Note: the PDK is modified. The flow below ran on IHP SG13G2 with a modified .lib file, in which the cells' delays, pin capacitances and power were randomly rescaled. The results are therefore not those of the original IHP SG13G2. The other PDK files (.lef, .gds, wire RC) are unchanged.

$ cat src/rtl/fb_scanout_arbiter_pkg.sv
// Shared video package for the framebuffer path and the HDMI interface.
// It holds the default framebuffer geometry (640x480, one RGB332 byte per
// pixel), the pixel width and the arbitration grant encoding.
package fb_scanout_arbiter_pkg;

  localparam int unsigned VID_FB_WORDS = 307200;
  localparam int unsigned VID_ADDR_W   = 19;
  localparam int unsigned PIX_W        = 8;

  typedef logic [PIX_W-1:0] rgb332_t;

  // Owner of the single RAM port in a given cycle
  typedef enum logic [1:0] {
    GNT_IDLE = 2'd0,
    GNT_SCAN = 2'd1,
    GNT_CPU  = 2'd2
  } grant_e;

endpackage

$ cat src/rtl/fb_scanout_arbiter_sync_fifo.sv
// sync_fifo: single-clock FIFO that buffers prefetched scanout pixels.
// Ports:
//   clk, rst_n  - clock and synchronous active-low reset
//   clear_i     - drops every entry at the next edge (wins over push/pop)
//   push_i      - write wdata_i (ignored when full)
//   pop_i       - drop the head entry (ignored when empty)
//   rdata_o     - current head entry, valid only when empty_o is low
//   count_o     - number of stored entries
//   empty_o     - no entries stored
module sync_fifo
  import fb_scanout_arbiter_pkg::*;
#(
  parameter int unsigned WIDTH = PIX_W,
  parameter int unsigned DEPTH = 16
) (
  input  logic                     clk,
  input  logic                     rst_n,
  input  logic                     clear_i,
  input  logic                     push_i,
  input  logic [WIDTH-1:0]         wdata_i,
  input  logic                     pop_i,
  output logic [WIDTH-1:0]         rdata_o,
  output logic [$clog2(DEPTH):0]   count_o,
  output logic                     empty_o
);

  localparam int unsigned PTR_W = $clog2(DEPTH);

  logic [WIDTH-1:0] mem_q [DEPTH];
  logic [PTR_W-1:0] wptr_q, wptr_d;
  logic [PTR_W-1:0] rptr_q, rptr_d;
  logic [PTR_W:0]   count_q, count_d;
  logic             full;
  logic             do_push;
  logic             do_pop;

  assign empty_o = (count_q == '0);
  assign full    = (count_q == (PTR_W+1)'(DEPTH));
  assign do_push = push_i && !full;
  assign do_pop  = pop_i && !empty_o;
  assign rdata_o = mem_q[rptr_q];
  assign count_o = count_q;

  // Pointer and occupancy bookkeeping. DEPTH is a power of two, so the
  // pointers wrap naturally; a simultaneous push and pop leaves count alone.
  always_comb begin
    wptr_d  = wptr_q;
    rptr_d  = rptr_q;
    count_d = count_q;
    if (clear_i) begin
      wptr_d  = '0;
      rptr_d  = '0;
      count_d = '0;
    end else begin
      if (do_push) wptr_d = wptr_q + 1'b1;
      if (do_pop)  rptr_d = rptr_q + 1'b1;
      if (do_push && !do_pop) count_d = count_q + 1'b1;
      if (do_pop && !do_push) count_d = count_q - 1'b1;
    end
  end

  // Control state register with synchronous reset
  always_ff @(posedge clk) begin
    if (!rst_n) begin
      wptr_q  <= '0;
      rptr_q  <= '0;
      count_q <= '0;
    end else begin
      wptr_q  <= wptr_d;
      rptr_q  <= rptr_d;
      count_q <= count_d;
    end
  end

  // Storage needs no reset: an entry is only read after it has been written
  always_ff @(posedge clk) begin
    if (do_push && !clear_i) begin
      mem_q[wptr_q] <= wdata_i;
    end
  end

endmodule

$ cat src/rtl/fb_scanout_arbiter.sv
// fb_scanout_arbiter: shares one single-port framebuffer RAM (read latency 1)
// between display scanout prefetch and CPU accesses.
// Ports:
//   clk, rst_n                 - pixel clock, synchronous active-low reset
//   frame_start                - restart scanout at address 0, flush prefetch
//   pix_pop                    - display consumes the head pixel
//   pix_data, underflow        - head pixel (0 when empty), sticky pop-on-empty
//   cpu_valid/we/addr/wdata    - CPU request, held until cpu_ready
//   cpu_ready                  - CPU request granted this cycle
//   cpu_rvalid, cpu_rdata      - CPU read return, one cycle after the grant
//   mem_en/we/addr/wdata       - RAM port, driven from this cycle's grant
//   mem_rdata                  - RAM read data, one cycle after mem_en
module fb_scanout_arbiter
  import fb_scanout_arbiter_pkg::*;
#(
  parameter int unsigned FB_WORDS   = VID_FB_WORDS,
  parameter int unsigned ADDR_W     = VID_ADDR_W,
  parameter int unsigned FIFO_DEPTH = 16,
  parameter int unsigned LOW_WATER  = 8
) (
  input  logic              clk,
  input  logic              rst_n,
  input  logic              frame_start,
  input  logic              pix_pop,
  output logic [PIX_W-1:0]  pix_data,
  output logic              underflow,
  input  logic              cpu_valid,
  input  logic              cpu_we,
  input  logic [ADDR_W-1:0] cpu_addr,
  input  logic [PIX_W-1:0]  cpu_wdata,
  output logic              cpu_ready,
  output logic              cpu_rvalid,
  output logic [PIX_W-1:0]  cpu_rdata,
  output logic              mem_en,
  output logic              mem_we,
  output logic [ADDR_W-1:0] mem_addr,
  output logic [PIX_W-1:0]  mem_wdata,
  input  logic [PIX_W-1:0]  mem_rdata
);

  localparam int unsigned CNT_W = $clog2(FIFO_DEPTH) + 1;

  // fill_addr has one spare bit so it can rest at FB_WORDS after the frame
  logic [ADDR_W:0] fill_addr_q, fill_addr_d;
  logic            inflight_q, inflight_d;
  logic            underflow_q, underflow_d;
  logic            cpu_rd_q, cpu_rd_d;

  grant_e          grant;
  logic            scan_ok;
  logic [CNT_W:0]  occ;
  logic [CNT_W-1:0] fifo_count;
  logic            fifo_empty;
  rgb332_t         fifo_rdata;
  logic            fifo_push;
  logic            fifo_pop;

  // Occupancy counts the read already on its way so the FIFO can never overflow
  assign occ = (CNT_W+1)'(fifo_count) + (CNT_W+1)'(inflight_q);

  // Scanout is held off while in reset and during the frame_start cycle,
  // because fill_addr is being rewound on that edge.
  assign scan_ok = rst_n && !frame_start && (fill_addr_q < (ADDR_W+1)'(FB_WORDS));

  // Arbitration: starving scanout first, then the CPU, then opportunistic
  // prefetch to top the FIFO up.
  always_comb begin
    grant = GNT_IDLE;
    if (scan_ok && (occ < (CNT_W+1)'(LOW_WATER))) begin
      grant = GNT_SCAN;
    end else if (rst_n && cpu_valid) begin
      grant = GNT_CPU;
    end else if (scan_ok && (occ < (CNT_W+1)'(FIFO_DEPTH))) begin
      grant = GNT_SCAN;
    end
  end

  // RAM port and handshake outputs follow the grant combinationally
  always_comb begin
    mem_en    = 1'b0;
    mem_we    = 1'b0;
    mem_addr  = fill_addr_q[ADDR_W-1:0];
    mem_wdata = '0;
    cpu_ready = 1'b0;
    unique case (grant)
      GNT_SCAN: begin
        mem_en = 1'b1;
      end
      GNT_CPU: begin
        mem_en    = 1'b1;
        mem_we    = cpu_we;
        mem_addr  = cpu_addr;
        mem_wdata = cpu_wdata;
        cpu_ready = 1'b1;
      end
      default: begin
      end
    endcase
  end

  // frame_start discards the returning scanout byte and ignores a pop, but a
  // CPU read return is never cancelled by it.
  assign fifo_push = inflight_q && !frame_start;
  assign fifo_pop  = pix_pop && !frame_start;

  // Next-state for the scanout pointer, in-flight flags and sticky underflow
  always_comb begin
    fill_addr_d = fill_addr_q;
    inflight_d  = (grant == GNT_SCAN);
    cpu_rd_d    = (grant == GNT_CPU) && !cpu_we;
    underflow_d = underflow_q;
    if (frame_start) begin
      fill_addr_d = '0;
      underflow_d = 1'b0;
    end else begin
      if (grant == GNT_SCAN) fill_addr_d = fill_addr_q + 1'b1;
      if (pix_pop && fifo_empty) underflow_d = 1'b1;
    end
  end

  // Scanout stays idle after reset until the first frame_start
  always_ff @(posedge clk) begin
    if (!rst_n) begin
      fill_addr_q <= (ADDR_W+1)'(FB_WORDS);
      inflight_q  <= 1'b0;
      cpu_rd_q    <= 1'b0;
      underflow_q <= 1'b0;
    end else begin
      fill_addr_q <= fill_addr_d;
      inflight_q  <= inflight_d;
      cpu_rd_q    <= cpu_rd_d;
      underflow_q <= underflow_d;
    end
  end

  sync_fifo #(
    .WIDTH (PIX_W),
    .DEPTH (FIFO_DEPTH)
  ) u_fifo (
    .clk     (clk),
    .rst_n   (rst_n),
    .clear_i (frame_start),
    .push_i  (fifo_push),
    .wdata_i (mem_rdata),
    .pop_i   (fifo_pop),
    .rdata_o (fifo_rdata),
    .count_o (fifo_count),
    .empty_o (fifo_empty)
  );

  assign pix_data   = fifo_empty ? '0 : fifo_rdata;
  assign underflow  = underflow_q;
  assign cpu_rvalid = cpu_rd_q;
  assign cpu_rdata  = cpu_rd_q ? mem_rdata : '0;

endmodule

$ cat config.mk
export PLATFORM = ihp-sg13g2
export DESIGN_NAME = fb_scanout_arbiter
export DESIGN_NICKNAME = d
export VERILOG_FILES = /design/src/rtl/fb_scanout_arbiter_pkg.sv /design/src/rtl/fb_scanout_arbiter_sync_fifo.sv /design/src/rtl/fb_scanout_arbiter.sv
export SDC_FILE = /design/constraint.sdc
export NUM_CORES = 1
export LEC_CHECK = 0
export BUFFER_PORTS_ARGS = -buffer_cell sg13g2_buf_2
export CELL_PAD_IN_SITES_DETAIL_PLACEMENT = 1
export CELL_PAD_IN_SITES_GLOBAL_PLACEMENT = 2
export CORE_MARGIN = 22
export CORE_UTILIZATION = 48
export CTS_BUF_LIST = sg13g2_buf_2 sg13g2_buf_4 sg13g2_buf_8
export CTS_CLUSTER_DIAMETER = 40
export DETAILED_ROUTE_END_ITERATION = 10
export LIB_FILES = /design/modified/sg13g2_stdcell_typ_1p20V_25C.lib
export PLACE_DENSITY = 0.9
export REMOVE_ABC_BUFFERS = 1
export SLEW_MARGIN = 10
export SYNTH_ARGS = -nofsm -noshare
export SYNTH_HDL_FRONTEND = slang
export SYNTH_SLANG_ARGS = --single-unit
$ cat constraint.sdc
create_clock -name clk -period 1.6 [get_ports clk]
set_clock_uncertainty 0.1 [all_clocks]
set_input_delay 0.32 -clock clk [delete_from_list [all_inputs] [get_ports clk]]
set_output_delay 0.32 -clock clk [all_outputs]
set_load 0.1 [all_outputs]
$ cat ihp-sg13g2_excerpts/config.mk
# Some lines of ihp-sg13g2/config.mk
# A value set with ?= is a default, which the design's own settings replace.
export DONT_USE_CELLS += \
sg13g2_lgcp_1 \
sg13g2_sighold \
sg13g2_slgcp_1 \
sg13g2_dfrbp_2
export IO_PLACER_V ?= Metal2
export IO_PLACER_H ?= Metal3
export MIN_ROUTING_LAYER    ?= Metal2
export MAX_ROUTING_LAYER    ?= Metal5
$ cat ihp-sg13g2_excerpts/tech.lef
# Some lines of ihp-sg13g2/lef/sg13g2_tech.lef
LAYER Metal2
  TYPE ROUTING ;
  DIRECTION VERTICAL ;
  PITCH 0.48 ;
  WIDTH 0.20 ;
END Metal2
LAYER Metal3
  TYPE ROUTING ;
  DIRECTION HORIZONTAL ;
  PITCH 0.42 ;
  WIDTH 0.20 ;
END Metal3
LAYER Metal4
  TYPE ROUTING ;
  DIRECTION VERTICAL ;
  PITCH 0.48 ;
  WIDTH 0.20 ;
END Metal4
LAYER Metal5
  TYPE ROUTING ;
  DIRECTION HORIZONTAL ;
  PITCH 0.42 ;
  WIDTH 0.20 ;
END Metal5
# Some lines of ihp-sg13g2/lef/sg13g2_stdcell.lef
SITE CoreSite
  CLASS CORE ;
  SIZE 0.48 BY 3.78 ;
END CoreSite
$ cat ihp-sg13g2_excerpts/setRC.tcl
# Some lines of ihp-sg13g2/setRC.tcl
# kohm/um and pF/um, for estimates until the routed wires are extracted.
set_layer_rc -layer Metal2 -resistance 2.53519E-03 -capacitance 1.69121E-04
set_layer_rc -layer Metal3 -resistance 1.54329E-03 -capacitance 1.82832E-04
set_layer_rc -layer Metal4 -resistance 6.31424E-04 -capacitance 1.66454E-04
set_layer_rc -layer Metal5 -resistance 6.84051E-04 -capacitance 8.57431E-05
set_wire_rc -signal -resistance 2.07259E-03 -capacitance 1.73072E-04
set_wire_rc -clock -resistance 2.48603E-03 -capacitance 1.44812E-04
$ cat ihp-sg13g2_excerpts/modified/cells.lib
/* modified .lib: these are not the original PDK's values */
/* Excerpt of the modified library that the flow read. It holds, for a selection of cell families,
   the type with the most total area after synthesis of run 1. It also covers part of the worst
   setup path after synthesis of run 1. Delay tables are given for some arcs of that path, cut to
   the rows and columns near its slews and loads. Where several tables fit an arc's edges, the
   slowest sets its delay; tables that set no delay on this path are left out. The other tables are
   samples, cut to their first index points. Everything else is left out. */
/* /design/modified/sg13g2_stdcell_typ_1p20V_25C.lib (modified) */
library (sg13g2_stdcell_typ_1p20V_25C) {
  delay_model : table_lookup;
  capacitive_load_unit (1,pf);
  leakage_power_unit : "1pW";
  time_unit : "1ns";
  voltage_unit : "1V";
  nom_voltage : 1.2;
  power_lut_template (POWER_7x7ds1) {
    variable_1 : input_transition_time;
    variable_2 : total_output_net_capacitance;
  }
  lu_table_template (TIMING_DELAY_7x7ds1) {
    variable_1 : input_net_transition;
    variable_2 : total_output_net_capacitance;
  }
  power_lut_template (passive_POWER_7x1ds1) {
    variable_1 : input_transition_time;
  }
  cell (sg13g2_a21o_1) {
    area : 12.7008;
    cell_leakage_power : 231.112;
    pin (X) {
      direction : "output";
      function : "((A1*A2)+B1)";
    }
    pin (A1) {
      direction : "input";
      capacitance : 0.00282628;
    }
    pin (A2) {
      direction : "input";
      capacitance : 0.00291963;
    }
    pin (B1) {
      direction : "input";
      capacitance : 0.0027369;
    }
  }
  cell (sg13g2_a21oi_1) {
    area : 9.072;
    pin (Y) {
      direction : "output";
      function : "!((A1*A2)+B1)";
      timing () {
        related_pin : "B1";
        timing_sense : negative_unate;
        timing_type : combinational;
        when : "(A1 * !A2)";
        cell_fall (TIMING_DELAY_7x7ds1) {
          index_1 ("0.0186, 0.0966");
          index_2 ("0.001, 0.0234");
          values ( \
            "0.0144697, 0.0483295", \
            "0.0286315, 0.07834" \
          );
        }
      }
    }
    pin (A1) {
      direction : "input";
      capacitance : 0.00313448;
    }
    pin (A2) {
      direction : "input";
      capacitance : 0.00317147;
    }
    pin (B1) {
      direction : "input";
      capacitance : 0.00299342;
    }
  }
  cell (sg13g2_and2_1) {
    area : 9.072;
    cell_leakage_power : 108.712;
    pin (X) {
      direction : "output";
      function : "(A*B)";
      timing () {
        related_pin : "B";
        timing_sense : positive_unate;
        timing_type : combinational;
        cell_rise (TIMING_DELAY_7x7ds1) {
          index_1 ("0.0966, 0.174, 0.3294");
          index_2 ("0.0648, 0.108");
          values ( \
            "0.177757, 0.252029", \
            "0.191685, 0.265849", \
            "0.212026, 0.286361" \
          );
        }
      }
    }
    pin (A) {
      direction : "input";
      capacitance : 0.00188149;
    }
    pin (B) {
      direction : "input";
      capacitance : 0.00187673;
    }
  }
  cell (sg13g2_buf_8) {
    area : 23.5872;
    cell_leakage_power : 893.57;
    pin (X) {
      direction : "output";
      function : "A";
      timing () {
        related_pin : "A";
        timing_sense : positive_unate;
        timing_type : combinational;
        cell_fall (TIMING_DELAY_7x7ds1) {
          index_1 ("0.0186, 0.0966");
          index_2 ("0.001, 0.1872");
          values ( \
            "0.0346724, 0.0707212", \
            "0.0551089, 0.0918231" \
          );
        }
      }
      internal_power () {
        related_pin : "A";
        rise_power (POWER_7x7ds1) {
          index_1 ("0.0186, 0.0966, 0.174");
          index_2 ("0.001, 0.1872");
          values ( \
            "0.0328463, 0.0366029", \
            "0.0321993, 0.0347987", \
            "0.0326036, 0.0342547" \
          );
        }
      }
    }
    pin (A) {
      direction : "input";
      capacitance : 0.00745223;
    }
  }
  cell (sg13g2_dfrbpq_1) {
    area : 48.9888;
    cell_leakage_power : 622.83;
    pin (Q) {
      direction : "output";
      function : "IQ";
      timing () {
        related_pin : "CLK";
        timing_sense : non_unate;
        timing_type : rising_edge;
        cell_rise (TIMING_DELAY_7x7ds1) {
          index_1 ("0.0186, 0.0966, 0.174");
          index_2 ("0.001, 0.0234");
          values ( \
            "0.140681, 0.1994", \
            "0.174495, 0.233732", \
            "0.197597, 0.256725" \
          );
        }
      }
    }
    pin (CLK) {
      direction : "input";
      capacitance : 0.00282507;
      internal_power () {
        rise_power (passive_POWER_7x1ds1) {
          index_1 ("0.0186, 0.0966, 0.174");
          values ( \
            "0.0100526, 0.00970106, 0.00972508" \
          );
        }
      }
    }
    pin (D) {
      direction : "input";
      capacitance : 0.00144801;
    }
    pin (RESET_B) {
      direction : "input";
      capacitance : 0.00518839;
    }
    ff (IQ,IQN) {
      clear : "RESET_B'";
      clocked_on : "CLK";
      next_state : "D";
    }
  }
  cell (sg13g2_inv_1) {
    area : 5.4432;
    cell_leakage_power : 50.4026;
    pin (Y) {
      direction : "output";
      function : "!(A)";
      timing () {
        related_pin : "A";
        timing_sense : negative_unate;
        timing_type : combinational;
        cell_rise (TIMING_DELAY_7x7ds1) {
          index_1 ("0.0186, 0.0966, 0.174");
          index_2 ("0.001, 0.0234, 0.039");
          values ( \
            "0.0135727, 0.056032, 0.0845704", \
            "0.02629, 0.0840701, 0.113746", \
            "0.0326431, 0.10628, 0.139416" \
          );
        }
      }
    }
    pin (A) {
      direction : "input";
      capacitance : 0.00209324;
    }
  }
  cell (sg13g2_mux2_1) {
    area : 18.144;
    cell_leakage_power : 283.29;
    pin (X) {
      direction : "output";
      function : "(!S*A0)+(S*A1)";
      timing () {
        related_pin : "A0";
        timing_sense : positive_unate;
        timing_type : combinational;
        cell_rise (TIMING_DELAY_7x7ds1) {
          index_1 ("0.0186, 0.0966");
          index_2 ("0.001, 0.0234");
          values ( \
            "0.0443246, 0.0839456", \
            "0.0642493, 0.104057" \
          );
        }
      }
      internal_power () {
        related_pin : "S";
        rise_power (POWER_7x7ds1) {
          index_1 ("0.0186, 0.0966, 0.174");
          index_2 ("0.001, 0.0234, 0.039");
          values ( \
            "0.00553683, 0.005769, 0.00578577", \
            "0.00548111, 0.00570151, 0.00573713", \
            "0.00546208, 0.00563929, 0.00567686" \
          );
        }
      }
    }
    pin (A0) {
      direction : "input";
      capacitance : 0.00283616;
    }
    pin (A1) {
      direction : "input";
      capacitance : 0.0029423;
    }
    pin (S) {
      direction : "input";
      capacitance : 0.00515132;
    }
  }
  cell (sg13g2_nand3_1) {
    area : 9.072;
    cell_leakage_power : 139.496;
    pin (Y) {
      direction : "output";
      function : "!(A*B*C)";
      timing () {
        related_pin : "A";
        timing_sense : negative_unate;
        timing_type : combinational;
        cell_rise (TIMING_DELAY_7x7ds1) {
          index_1 ("0.0186, 0.0966, 0.174");
          index_2 ("0.001, 0.0234");
          values ( \
            "0.0135779, 0.0473752", \
            "0.0261259, 0.070155", \
            "0.0323525, 0.0882572" \
          );
        }
      }
    }
    pin (A) {
      direction : "input";
      capacitance : 0.00276458;
    }
    pin (B) {
      direction : "input";
      capacitance : 0.00288911;
    }
    pin (C) {
      direction : "input";
      capacitance : 0.00286;
    }
  }
  cell (sg13g2_nor2_1) {
    area : 7.2576;
    cell_leakage_power : 120.239;
    pin (Y) {
      direction : "output";
      function : "!(A+B)";
    }
    pin (A) {
      direction : "input";
      capacitance : 0.0026758;
    }
    pin (B) {
      direction : "input";
      capacitance : 0.00256877;
    }
  }
  cell (sg13g2_nor2b_2) {
    area : 12.7008;
    pin (Y) {
      direction : "output";
      function : "!(A+!B_N)";
      timing () {
        related_pin : "B_N";
        timing_sense : positive_unate;
        timing_type : combinational;
        cell_fall (TIMING_DELAY_7x7ds1) {
          index_1 ("0.0186, 0.0966");
          index_2 ("0.001, 0.0468");
          values ( \
            "0.0406288, 0.0752707", \
            "0.0619672, 0.0972179" \
          );
        }
      }
    }
    pin (A) {
      direction : "input";
      capacitance : 0.00499105;
    }
    pin (B_N) {
      direction : "input";
      capacitance : 0.00235881;
    }
  }
  cell (sg13g2_o21ai_1) {
    area : 9.072;
    cell_leakage_power : 182.362;
    pin (Y) {
      direction : "output";
      function : "!((A1+A2)*B1)";
      timing () {
        related_pin : "A1";
        timing_sense : negative_unate;
        timing_type : combinational;
        cell_rise (TIMING_DELAY_7x7ds1) {
          index_1 ("0.0186, 0.0966");
          index_2 ("0.001, 0.0234, 0.039");
          values ( \
            "0.0374312, 0.125231, 0.185351", \
            "0.053395, 0.143378, 0.203656" \
          );
        }
      }
    }
    pin (A1) {
      direction : "input";
      capacitance : 0.0032704;
    }
    pin (A2) {
      direction : "input";
      capacitance : 0.00324038;
    }
    pin (B1) {
      direction : "input";
      capacitance : 0.00311334;
    }
  }
  cell (sg13g2_or4_2) {
    area : 16.3296;
    cell_leakage_power : 146.273;
    pin (X) {
      direction : "output";
      function : "(A+B+C+D)";
      timing () {
        related_pin : "A";
        timing_sense : positive_unate;
        timing_type : combinational;
        cell_rise (TIMING_DELAY_7x7ds1) {
          index_1 ("0.0186, 0.0966");
          index_2 ("0.001, 0.0468, 0.078");
          values ( \
            "0.0435203, 0.0858687, 0.110708", \
            "0.0689354, 0.111424, 0.136242" \
          );
        }
      }
    }
    pin (A) {
      direction : "input";
      capacitance : 0.00269632;
    }
    pin (B) {
      direction : "input";
      capacitance : 0.00261989;
    }
    pin (C) {
      direction : "input";
      capacitance : 0.00258668;
    }
    pin (D) {
      direction : "input";
      capacitance : 0.00249696;
    }
  }
  cell (sg13g2_tiehi) {
    area : 7.2576;
    cell_leakage_power : 65.6147;
    pin (L_HI) {
      direction : "output";
      function : "1";
    }
  }
  cell (sg13g2_xor2_1) {
    area : 14.5152;
    cell_leakage_power : 199.602;
    pin (X) {
      direction : "output";
      function : "(A^B)";
      timing () {
        related_pin : "A";
        timing_sense : non_unate;
        timing_type : combinational;
        cell_rise (TIMING_DELAY_7x7ds1) {
          index_1 ("0.0186, 0.0966");
          index_2 ("0.001, 0.0234, 0.039");
          values ( \
            "0.035823, 0.116307, 0.17143", \
            "0.0532772, 0.136498, 0.1918" \
          );
        }
      }
    }
    pin (A) {
      direction : "input";
      capacitance : 0.0052282;
    }
    pin (B) {
      direction : "input";
      capacitance : 0.00467341;
    }
  }
}
The following results are with the modified .lib, not the original.
=== Use of the excerpt's cells after synthesis of run 1 ===
{| class="wikitable"
|+ Instances and area
! library cell !! count !! area of all instances (µm²)
|-
| dfrbpq_1 || 168 || 8,230.1
|-
| mux2_1 || 145 || 2,630.9
|-
| buf_8 || 16 || 377.4
|-
| and2_1 || 39 || 353.8
|-
| nor2_1 || 35 || 254.0
|-
| nand3_1 || 27 || 244.9
|-
| a21o_1 || 11 || 139.7
|-
| xor2_1 || 9 || 130.6
|-
| a21oi_1 || 12 || 108.9
|-
| inv_1 || 14 || 76.2
|-
| o21ai_1 || 7 || 63.5
|-
| or4_2 || 2 || 32.7
|-
| nor2b_2 || 1 || 12.7
|-
| tiehi || 1 || 7.3
|-
| types not in the excerpt (22) || 179 || 3,008.3
|-
| all cells || 666 || 15,671.0
|}

=== Worst setup path after synthesis of run 1, arc by arc ===
No wires, ideal clock.

* Path kind: input-to-output
* Input arrival: 0.3200 ns

{| class="wikitable"
|+ Arc by arc
! library cell !! arc !! transitions !! input transition (ns) !! load (pF) !! arc delay (ns)
|-
| buf_8 || A->X || fall->fall || 0.0000 || 0.0215 || 0.0338
|-
| nor2b_2 || B_N->Y || fall->fall || 0.0127 || 0.0073 || 0.0438
|-
| buf_8 || A->X || fall->fall || 0.0169 || 0.0147 || 0.0369
|-
| nand3_1 || A->Y || fall->rise || 0.0116 || 0.0061 || 0.0200
|-
| a21oi_1 || B1->Y || rise->fall || 0.0240 || 0.0032 || 0.0188
|-
| a21oi_1 || A1->Y || fall->rise || 0.0262 || 0.0066 || 0.0538
|-
| buf_1 || A->X || rise->rise || 0.0541 || 0.1174 || 0.2159
|-
| and2_1 || B->X || rise->rise || 0.2656 || 0.1000 || 0.2642
|}

* Arrival time: 1.0070 ns
* Data required time: 1.1800 ns
* Path slack: 0.1730 ns

The following results are with the modified .lib, not the original.
==> impl_results.md, run 1 <==
- Tot GR Track Use: 8.26%
- Worst Hold Slack: 0.123 ns
- VDD IR-drop max: 7.63 mV
- Post-DP Area: 17,100 um2
- Max transition margin: around nine tenths
- R2R cell count: 9
- Fmax: 0.688 GHz
- Wire per inst: 32.2 um
- Setup slack, reg-to-reg: 0.37 ns
- Leakage: 1010 nW
- Final Cell Area: around 18,000 um2
- Vias in the first global route: 6,442
- Final WL: 30.9 mm
- Core ar.: 32,100 um2
- CP Class: register to output pin
- # rows: 47
- Antenna diode count: 0
- Final setup fails: 0
- Final min period: 1.45 ns
- Cts bufs inserted: 49
- Remaining Overflow, GRT: 0
- Dpl hpwl: 23.1 mm
- Crit-path max FO: 7
- Antenna violations before repair: 0
- Post-synth top flop: dfrbpq_1
- Clock latency on the worst-skew pair: 0.15 ns
- Synth cell count leaders: dfrbpq_1 (168), mux2_1 (145), mux4_1 (40), and2_1 (39), buf_1 (37)
- Mean Syn Cell Area: 23.5 um2
- Setup TNS: 0 ns
- Synthesis Warnings: 1
- P&R area growth vs syn: 17.4%
- Top post-synthesis cells by area: dfrbpq_1 (53%), mux2_1 (17%), mux4_1 (9.7%)
- Metal2 Use GR: 21.0%
- Status: finished with violations
- Antenna-violating nets left: 0
- Sink Count: 168
- Synthesized area: 15,700 um2
- # DRC: 0
- H-Tree Level Count: 5
- Mapped Cells: 666
- Drt via density: about 6
- Initial DRC count: 308
- # IOs: between 80 and 90
- Pwr/cell area: slightly above 500 nW/um2
- # Post-CTS Setup Buffers: 0
- Yosys cell types: 36
- Critical Path End: pix_data[1]
- First-pass GRT wire length: approximately 48 mm
- Hold Crit Class: register to register
- Tap Count: 0
- Failing checks: fanout limit
- Data required time at the worst endpoint: 1.18 ns
- DIE WIDTH: between 200 and 250 um
- Max cap viols: 0
- Yosys top cell by area: dfrbpq_1
- Top cell type's share of synthesized area: 52.5%
- Arr. time, crit path: ~1.0 ns
- RSZ-0062 raised after global routing: no
- Register bit count reported by yosys: about 170
- Die Height: 225 um
- Hold Vio Cnt, Final: 0
- Nets: 995
- Worst slew pin tran: ~0.30 ns
- Clock Pin Slew Worst Setup and Hold Paths: 0.01 ns
- Seq/Total Area, Yosys: 52.5%
- Initial core utilization: 48.9%
- CTS root buffer: buf_8
- RD Place Congestion: approximately 0.56
- CTS Hold Buffers Added: 0
- IO buf count: 88
- Max-fanout violation count: 1
- Pin count of the biggest net entering global routing: 17
- TritonCTS clock tree: done
- Metal4 Usage GRT: 0.157%
- Fraction of layout cells with a size suffix above 1: 17.3%
- Clock Tree Buf Depth: 3
- Worst Setup End Kind: output pin
- Slew Viols, Final: 0
- GR peak layer: Metal2
- Via count: roughly 5,700
- Die area: 50,500 um2
- Metal3 usage: 12.8%
- CP Launch Type: register
- DR pass1 iterations: 4
- Fin crit share: 90.9%
- FF-to-FF End: fill_addr_q[4]
- Most common cell in the netlist: dfrbpq_1
- CTS resizes: 0
- Reg2reg start: fill_addr_q[12]
==> registers in the layout, indices dropped and copies added (netlist names), named ones only <==
signal,cells
cpu_rvalid,1
fill_addr_q,20
inflight_q,1
u_fifo.count_o,5
u_fifo.mem_q,128
u_fifo.rptr_q,4
u_fifo.wptr_q,4
underflow,1
==> through the flow <==
step	total power (W)	utilization, %	std cells	setup WS (ns)
global placement	0.00595	53.4	903	0.226
floorplan	0.00578	-	755	-0.413
CTS	0.00940	57.4	960	0.118
finish	0.00936	57.4	960	0.146
detailed placement	0.00597	53.4	903	0.185
global route	0.00964	57.4	960	0.0576
==> logic make-up (layout without fill, tap and decap cells) <==
logic type / Yosys count / count (layout) / share of synthesized area [%]
xor+xnor: 12 / 12 / 1.11
other cells: 1 / 168 / 0.0463
flops: 168 / 168 / 52.5
mux: 192 / 192 / 27.4
buf+inv: 92 / 219 / 6.81
simple gates: 166 / 166 / 9.66
compound gates: 35 / 35 / 2.45
==> where the power goes <==
group          total [W]  internal (W)  switching (W)
logic           0.000598      0.000182       0.000416
clock network    0.00340       0.00216        0.00124
registers        0.00536       0.00531      0.0000475
==> layer usage <==
| metal | wire length [um] | up-vias |
|---|---|---|
| Metal4 | 529 | 4 |
| Metal2 | 17100 | 2653 |
| Metal3 | 13200 | 83 |
| Metal1 | - | 2951 |
| Metal5 | 18 | - |
==> final cells by class <==
class                   instances  area (um2)
flip-flops and latches        168        8230
tie cells                     168        1220
repair buffers                148        1240
fillers                      1938       13700
clock buffers                  57        1270
multi-input cells             405        6370
inverters                      14        76.2
==> critical path: stages (launching register included) <==
cell and delay (ns):
dfrbpq_1 0.28, buf_1 0.16, mux4_1 0.17, mux4_1 0.12, and2_1 0.05, buf_2 0.10
==> cell usage in the layout (no fill, tap or decap) <==
cell and n:
xnor2_1 3, nand2b_2 1, buf_2 92, nor2_1 35, nand2_1 18, mux4_1 40, nor3_1 4, nand3_1 27
nor2b_2 1, or4_2 2, mux2_2 7, dfrbpq_1 168, buf_1 56, buf_4 8, a21oi_2 1, inv_1 14
and2_1 39, a21o_1 11, nand2b_1 5, mux2_1 145, a21oi_1 12, xor2_1 9, tiehi 168, and3_1 2
o21ai_1 7, nor4_1 3, nand3b_1 3, nor3_2 1, buf_8 49, nand2_2 3, a221oi_1 4, nor4_2 1
and4_1 2, nor2b_1 8, nand4_1 11
==> worst min path at each step <==
stage	from	cells past startpoint	end
6_report	fill_addr_q[19]	1	fill_addr_q[19]
3_3_place_gp	fill_addr_q[19]	1	fill_addr_q[19]
5_1_grt	fill_addr_q[19]	1	fill_addr_q[19]
3_5_place_dp	fill_addr_q[19]	1	fill_addr_q[19]
2_1_floorplan	fill_addr_q[19]	1	fill_addr_q[19]
4_1_cts	fill_addr_q[19]	1	fill_addr_q[19]
No activity file was read; power rests on OpenSTA's default activity.
==> run 2, diff against run 1 <==
--- a/config.mk
+++ b/config.mk
@@ -9,12 +9,12 @@
 export CELL_PAD_IN_SITES_DETAIL_PLACEMENT = 1
 export CELL_PAD_IN_SITES_GLOBAL_PLACEMENT = 2
 export CORE_MARGIN = 22
-export CORE_UTILIZATION = 48
+export CORE_UTILIZATION = 45
 export CTS_BUF_LIST = sg13g2_buf_2 sg13g2_buf_4 sg13g2_buf_8
 export CTS_CLUSTER_DIAMETER = 40
 export DETAILED_ROUTE_END_ITERATION = 10
 export LIB_FILES = /design/modified/sg13g2_stdcell_typ_1p20V_25C.lib
-export PLACE_DENSITY = 0.9
+export PLACE_DENSITY = 0.85
 export REMOVE_ABC_BUFFERS = 1
 export SLEW_MARGIN = 10
 export SYNTH_ARGS = -nofsm -noshare
==> constraint.sdc (replaced) <==
create_clock -name clk -period 1.4 [get_ports clk]
set_clock_uncertainty 0.1 [all_clocks]
set_input_delay 0.28 -clock clk [delete_from_list [all_inputs] [get_ports clk]]
set_output_delay 0.28 -clock clk [all_outputs]
set_load 0.1 [all_outputs]
The following results are with the modified .lib, not the original.
==> impl_results.md, run 2 (synthesis results as in run 1) <==
- Clock Tree Buf Depth: 3 (unchanged)
- Via count: 5,673 (-0.32%)
- Switch Pwr: 0.00192 W (+13%)
- Internal: 0.00876 W (+14%)
- Clock Pin Slew Worst Setup and Hold Paths: 0.01 ns (about the same)
- RSZ-0062 raised after global routing: no
- Status: finished with violations
- Share of power burned in the clock network: 36.2% (about the same)
- Hold Crit Class: input port to register
- First-pass GRT wire length: 47.3 mm (-0.89%)
- Post-DP Area: 17,200 um2 (+0.33%)
- Max cap viols: 0 (unchanged)
- Switching share of power: 18.0% (-0.19 points)
- CP Launch Type: register
- H-Tree Level Count: 5 (unchanged)
- Antenna-violating nets left: 0 (unchanged)
- Tap Count: 0 (unchanged)
- Most frequent cells in the layout: tiehi (168), dfrbpq_1 (166), mux2_1 (145), buf_2 (101), buf_1 (52)
- CP most frequent cell: buf_2
- Crit path cell chain: buf_2 > buf_2 > mux4_1 > mux4_1 > and2_1 > buf_2
- Drt via density: 5.87 (-0.94%)
- Metal3 usage: 12.2% (-0.68 points)
- Post-Place Cells: 909 (+0.66%)
- CTS resizes: 2 (+2)
- Initial DRC count: 197 (-36%)
- Critical-path top delay cell: dfrbpq_2
- Fraction of layout cells with a size suffix above 1: 18.5% (+1.2 points)
- Most flop-heavy register: u_fifo.mem_q
- Dpl hpwl: 23.0 mm (-0.53%)
- CP Class: register to output pin
- Filler cells: 2,125 (+9.6%)
- # IOs: 89 (unchanged)
- Fin cells: 966 (+0.63%)
- Tot GR Track Use: 7.77% (-0.48 points)
- Flop pwr share: 57.3% (about the same)
- Nets: 1,001 (+0.60%)
- Power, Total: 0.0107 W (+14%)
- Data required time at the worst endpoint: 1.02 ns (-0.16 ns)
- Final setup fails: 0 (unchanged)
- Final Cell Area: 18,500 um2 (+0.41%)
- Most common cell after layout, fill and taps aside: tiehi
- Crit-path max FO: 6 (-1)
- GR peak layer: Metal2
- Sink Count: 168 (unchanged)
- VDD IR-drop max: 8.55 mV (+12%)
- Pin count of the biggest net entering global routing: 17 (unchanged)
- Leakage: 1180 nW (+16%)
- Die Height: 231 um (+2.6%)
- Vias in the first global route: 6,321 (-1.9%)
- DIE WIDTH: 231 um (+2.6%)
- Hold Vio Cnt, Final: 0 (unchanged)
- Fin crit share: 95.4%
- Clock latency on the worst-skew pair: 0.15 ns (about the same)
- # DRC: 0 (unchanged)
- CTS Hold Buffers Added: 0 (unchanged)
- Utilization after layout: 53.6% (-3.8 points)
- Max transition margin: 88.1% (about the same)
- Initial core utilization: 45.4% (-3.4 points)
- Final min period: ~1.3 ns
- CTS root buffer: buf_8
- Pwr/cell area: 578 nW/um2 (+14%)
- Failing checks: fanout limit
- Combinational power share: 6.5% (about the same)
- # rows: 49 (+4.3%)
- P&R area growth vs syn: 17.9%
- Antenna diode count: 0 (unchanged)
- Cts bufs inserted: 49 (unchanged)
- RD Place Congestion: 0.558 (-0.25%)
- Worst slew pin tran: 0.298 ns (+0.000154 ns)
- CP Buf/Inv Count: 3 (+1)
- IO buf count: 88 (unchanged)
- Metal2 Use GR: 19.7% (-1.2 points)
- Max reg flops: 128 (unchanged)
- Remaining Overflow, GRT: 0 (unchanged)
- Top cell family by delay on the critical path: buffers and inverters
- DR pass1 iterations: 4 (unchanged)
- Die area: 53,200 um2 (+5.3%)
- Slew Viols, Final: 0 (unchanged)
- Worst Setup End Kind: output pin
- Core ar.: 34,500 um2 (+7.6%)
- Wire per inst: 31.8 um (-1.3%)
- Fmax: 0.748 GHz
- Final WL: 30.7 mm (-0.66%)
- # Post-CTS Setup Buffers: 0 (unchanged)
- Worst path max stage delay: 0.19 ns (-0.09 ns)
- Antenna violations before repair: 0 (unchanged)
- TritonCTS clock tree: done
- Max-fanout violation count: 1 (unchanged)
- Arr. time, crit path: 0.96 ns (-0.07 ns)
- Metal4 Usage GRT: 0.0409% (-0.12 points)
-- run 2: path summary, 6_finish.rpt --
check                    start                   to  slack, ns  cells past startpoint
max                   register          pix_data[6]       0.06                      6
min                     cpu_we           cpu_rvalid       0.11                      2
max reg2reg  u_fifo.count_o[1]  u_fifo.mem_q[13][1]       0.31                      7
min reg2reg    fill_addr_q[19]      fill_addr_q[19]       0.12                      1
-- run 2: final cells by class --
class / instances / area, um2 / area share [%]
Clock buffer: 57 / 1270 / 6.88
Inverter: 14 / 76.2 / 0.412
Multi-Input combinational cell: 405 / 6370 / 34.5
Tie cell: 168 / 1220 / 6.60
Sequential cell: 168 / 8230 / 44.6
Timing Repair Buffer: 154 / 1310 / 7.08
-- run 2: per-layer routing --
| metal | routed length [um] | up-vias | part of all wire (%) |
|---|---|---|---|
| Metal2 | 17000 | 2642 | 55 |
| Metal1 | - | 2969 | - |
| Metal4 | 314 | 5 | 1.0 |
| Metal5 | 66 | - | 0.22 |
| Metal3 | 13300 | 57 | 43 |
-- run 2: metrics by stage --
step	setup slack (ns)	TNS, ns	hold slack, ns
after floorplan	-0.533	-17.40	0.107
after global placement	0.131	0	0.115
after detailed placement	0.0807	0	0.118
after CTS	0.0164	0	0.0951
after global routing	0.00645	0	0.0935
final	0.0639	0	0.107
-- run 2: power by group through the flow --
stage,logic [W],registers [W],clock network [W]
global placement,0.000670,0.00614,0
finish,0.000689,0.00612,0.00387
detailed placement,0.000683,0.00615,0
CTS,0.000687,0.00612,0.00392
global route,0.000752,0.00613,0.00413
floorplan,0.000457,0.00614,0
==> run 3, diff against run 2 <==
--- a/config.mk
+++ b/config.mk
@@ -9,14 +9,15 @@
 export CELL_PAD_IN_SITES_DETAIL_PLACEMENT = 1
 export CELL_PAD_IN_SITES_GLOBAL_PLACEMENT = 2
 export CORE_MARGIN = 22
-export CORE_UTILIZATION = 45
+export CORE_UTILIZATION = 44
 export CTS_BUF_LIST = sg13g2_buf_2 sg13g2_buf_4 sg13g2_buf_8
 export CTS_CLUSTER_DIAMETER = 40
 export DETAILED_ROUTE_END_ITERATION = 10
 export LIB_FILES = /design/modified/sg13g2_stdcell_typ_1p20V_25C.lib
-export PLACE_DENSITY = 0.85
+export PLACE_DENSITY = 0.84
 export REMOVE_ABC_BUFFERS = 1
 export SLEW_MARGIN = 10
 export SYNTH_ARGS = -nofsm -noshare
 export SYNTH_HDL_FRONTEND = slang
+export SYNTH_HIERARCHICAL = 1
 export SYNTH_SLANG_ARGS = --single-unit
The following results are with the modified .lib, not the original.
==> impl_results.md, run 3 <==
- Status: finished with violations
- Failing checks: fanout limit
- Fraction of layout cells with a size suffix above 1: 16.7% (-1.8 points)
- Worst slew pin tran: 0.316 ns (+0.0184 ns)
- Pwr/cell area: 569 nW/um2 (-1.4%)
- Seq/Total Area, Yosys: 52.5% (-0.059 points)
- CTS root buffer: buf_8
- Hold Vio Cnt, Final: 0 (unchanged)
- Synth cell count leaders: dfrbpq_1 (168), mux2_1 (154), buf_1 (34)
- Metal3 WL post-DR: 14.1 mm (+6.0%)
- CP Launch Type: register
- Pre-CTS setup slack: 0.0701 ns (-0.0107 ns)
- Initial core utilization: 44.9% (-0.53 points)
- Max reg flops: 128 (unchanged)
- Max-fanout violation count: 1 (unchanged)
- Top post-synthesis cells by area: dfrbpq_1 (52%), mux2_1 (18%), mux4_1 (7.8%)
- Via count: 5,973 (+5.3%)
- Initial DRC count: 250 (+27%)
- Arr. time, crit path: 0.96 ns (about the same)
- Most flop-heavy register: u_fifo/mem_q
- DR pass1 iterations: 4 (unchanged)
- Final worst slack: 0.0579 ns (-0.00606 ns)
- Synthesized area: 15,700 um2 (+0.12%)
- Data required time at the worst endpoint: 1.02 ns (about the same)
- Synthesis Warnings: 4 (+3)
- Remaining Overflow, GRT: 0 (unchanged)
- Fin crit share: 95.9% (+0.43 points)
- Tot GR Track Use: 8.14% (+0.37 points)
- Register bit count reported by yosys: 168 (unchanged)
- Leakage: 1190 nW (+0.89%)
- Metal4 wire length: 405 um (+29%)
- # rows: 49 (unchanged)
- IO buf count: 88 (unchanged)
- Pin count of the biggest net entering global routing: 17 (unchanged)
- Max transition margin: 87.4% (-0.73 points)
- Antenna violations before repair: 0 (unchanged)
- First-pass GRT wire length: 50.2 mm (+6.2%)
- Antenna diode count: 0 (unchanged)
- P&R area growth vs syn: 19.1%
- Antenna-violating nets left: 0 (unchanged)
- Cts bufs inserted: 49 (unchanged)
- Dpl hpwl: 25.3 mm (+10%)
- Setup TNS: 0 ns (unchanged)
- CP Class: register to output pin
- Final WL: 33.3 mm (+8.4%)
- Slew Viols, Final: 0 (unchanged)
- H-Tree Level Count: 5 (unchanged)
- Yosys top cell by area: dfrbpq_1
- RD Place Congestion: 0.537 (-3.7%)
- Final Cell Area: 18,700 um2 (+1.1%)
- Worst Hold Slack: 0.111 ns (+0.00405 ns)
- Yosys cell types: 35 (-2.8%)
- Fmax: 0.745 GHz (-0.45%)
- Most frequent cells in the layout: tiehi (168), dfrbpq_1 (166), mux2_1 (154), buf_2 (96), buf_1 (63)
- TritonCTS clock tree: done
- Mapped Cells: 698 (+4.8%)
- # IOs: 89 (unchanged)
- Wire per inst: 33.0 um (+3.8%)
- Clock latency on the worst-skew pair: 0.15 ns (about the same)
- Most common cell after layout, fill and taps aside: tiehi
- Tap Count: 0 (unchanged)
- Sink Count: 168 (unchanged)
- Core ar.: 34,900 um2 (+1.3%)
- Most common cell in the netlist: dfrbpq_1
- Top cell type's share of synthesized area: 52.5% (-0.059 points)
- Crit-path max FO: 8 (+2)
- Metal2 WL: 18.8 mm (+10%)
- Worst Setup End Kind: output pin
- DIE WIDTH: 233 um (+0.96%)
- RSZ-0062 raised after global routing: no
- Post-DP Area: 17,400 um2 (+1.3%)
- Mean Syn Cell Area: 22.5 um2 (-4.5%)
- Clock Tree Buf Depth: 3 (unchanged)
- Final setup fails: 0 (unchanged)
- Nets: 1,044 (+4.3%)
- Drt via density: 5.92 (+0.80%)
- Max cap viols: 0 (unchanged)
- # DRC: 0 (unchanged)
- Vias in the first global route: 6,670 (+5.5%)
- Die area: 54,200 um2 (+1.9%)
- Hold Crit Class: input port to register
- VDD IR-drop max: 21.1 mV (+150%)
- Clock Pin Slew Worst Setup and Hold Paths: 0.02 ns (about the same)
- Post-synth top flop: dfrbpq_1
- Die Height: 233 um (+0.96%)
- Final min period: 1.34 ns (+0.00606 ns)
run 3: changes by cell type after synthesis, sizes merged, moves of 8 or more:
cell	previous run	this run
nor2	35	25
xor2	9	0
a22oi	0	17
a21oi	13	24
nor2b	9	21
mux4	40	32
run 3: final timing paths:
path	from	end	slack, ns	cells past startpoint
worst max-delay path	register	pix_data[6]	0.06	5
worst max register to register	u_fifo/count_o[2]	u_fifo/mem_q[7][6]	0.30	8
worst min-delay path	cpu_we	cpu_rvalid	0.11	2
worst min register to register	underflow	underflow	0.13	2
run 3: layout make-up:
class | instances | area, um2
clock buffers | 57 | 1270
inverters | 21 | 114
multi-input cells | 436 | 6520
fillers | 2197 | 16200
flip-flops and latches | 168 | 8230
repair buffers | 159 | 1330
tie cells | 168 | 1220
run 3: metrics by stage:
stage	utilization [%]	instances	power (W)
after floorplan	-	793	0.00654
after detailed placement	49.8	952	0.00677
after global routing	53.5	1009	0.0110
final	53.5	1009	0.0106
after global placement	49.8	952	0.00674
after CTS	53.5	1009	0.0107
run 3: kinds of logic (layout without fill, tap and decap cells):
kind of cell	Yosys count	after routing	share of synthesized area (%)
XOR/XNOR	7	7	0.648
AO/OA/AOI/OAI	62	62	4.33
flip-flops	168	168	52.5
multiplexers	186	186	25.6
buffers and inverters	92	237	5.90
other	2	168	0.0925
AND/OR/NAND/NOR	181	181	11.0
run 3: timing repair:
item	CTS	global route
hold buffers	0	0
setup buffers	0	0
resized for setup	1	5
endpoints found under the setup margin	8	22
gates cloned	0	0
run 3: layer usage:
layer | global-route usage (%) | part of all wire [%]
Metal5 | 0 | 0
Metal2 | 21.3 | 56
Metal4 | 0 | 1.2
Metal3 | 12.3 | 42
run 3: where the power goes:
group | internal (W) | switching, W | total [W]
combinational | 0.000213 | 0.000465 | 0.000678
sequential | 0.00604 | 0.0000396 | 0.00608
clock | 0.00247 | 0.00141 | 0.00389
run 3: critical path, cell delays in order (launching register included):
cell and delay [ns]:
dfrbpq_1 0.17, nor2b_1 0.27, a22oi_1 0.15, nand2_1 0.05
nor2b_1 0.06, buf_2 0.12
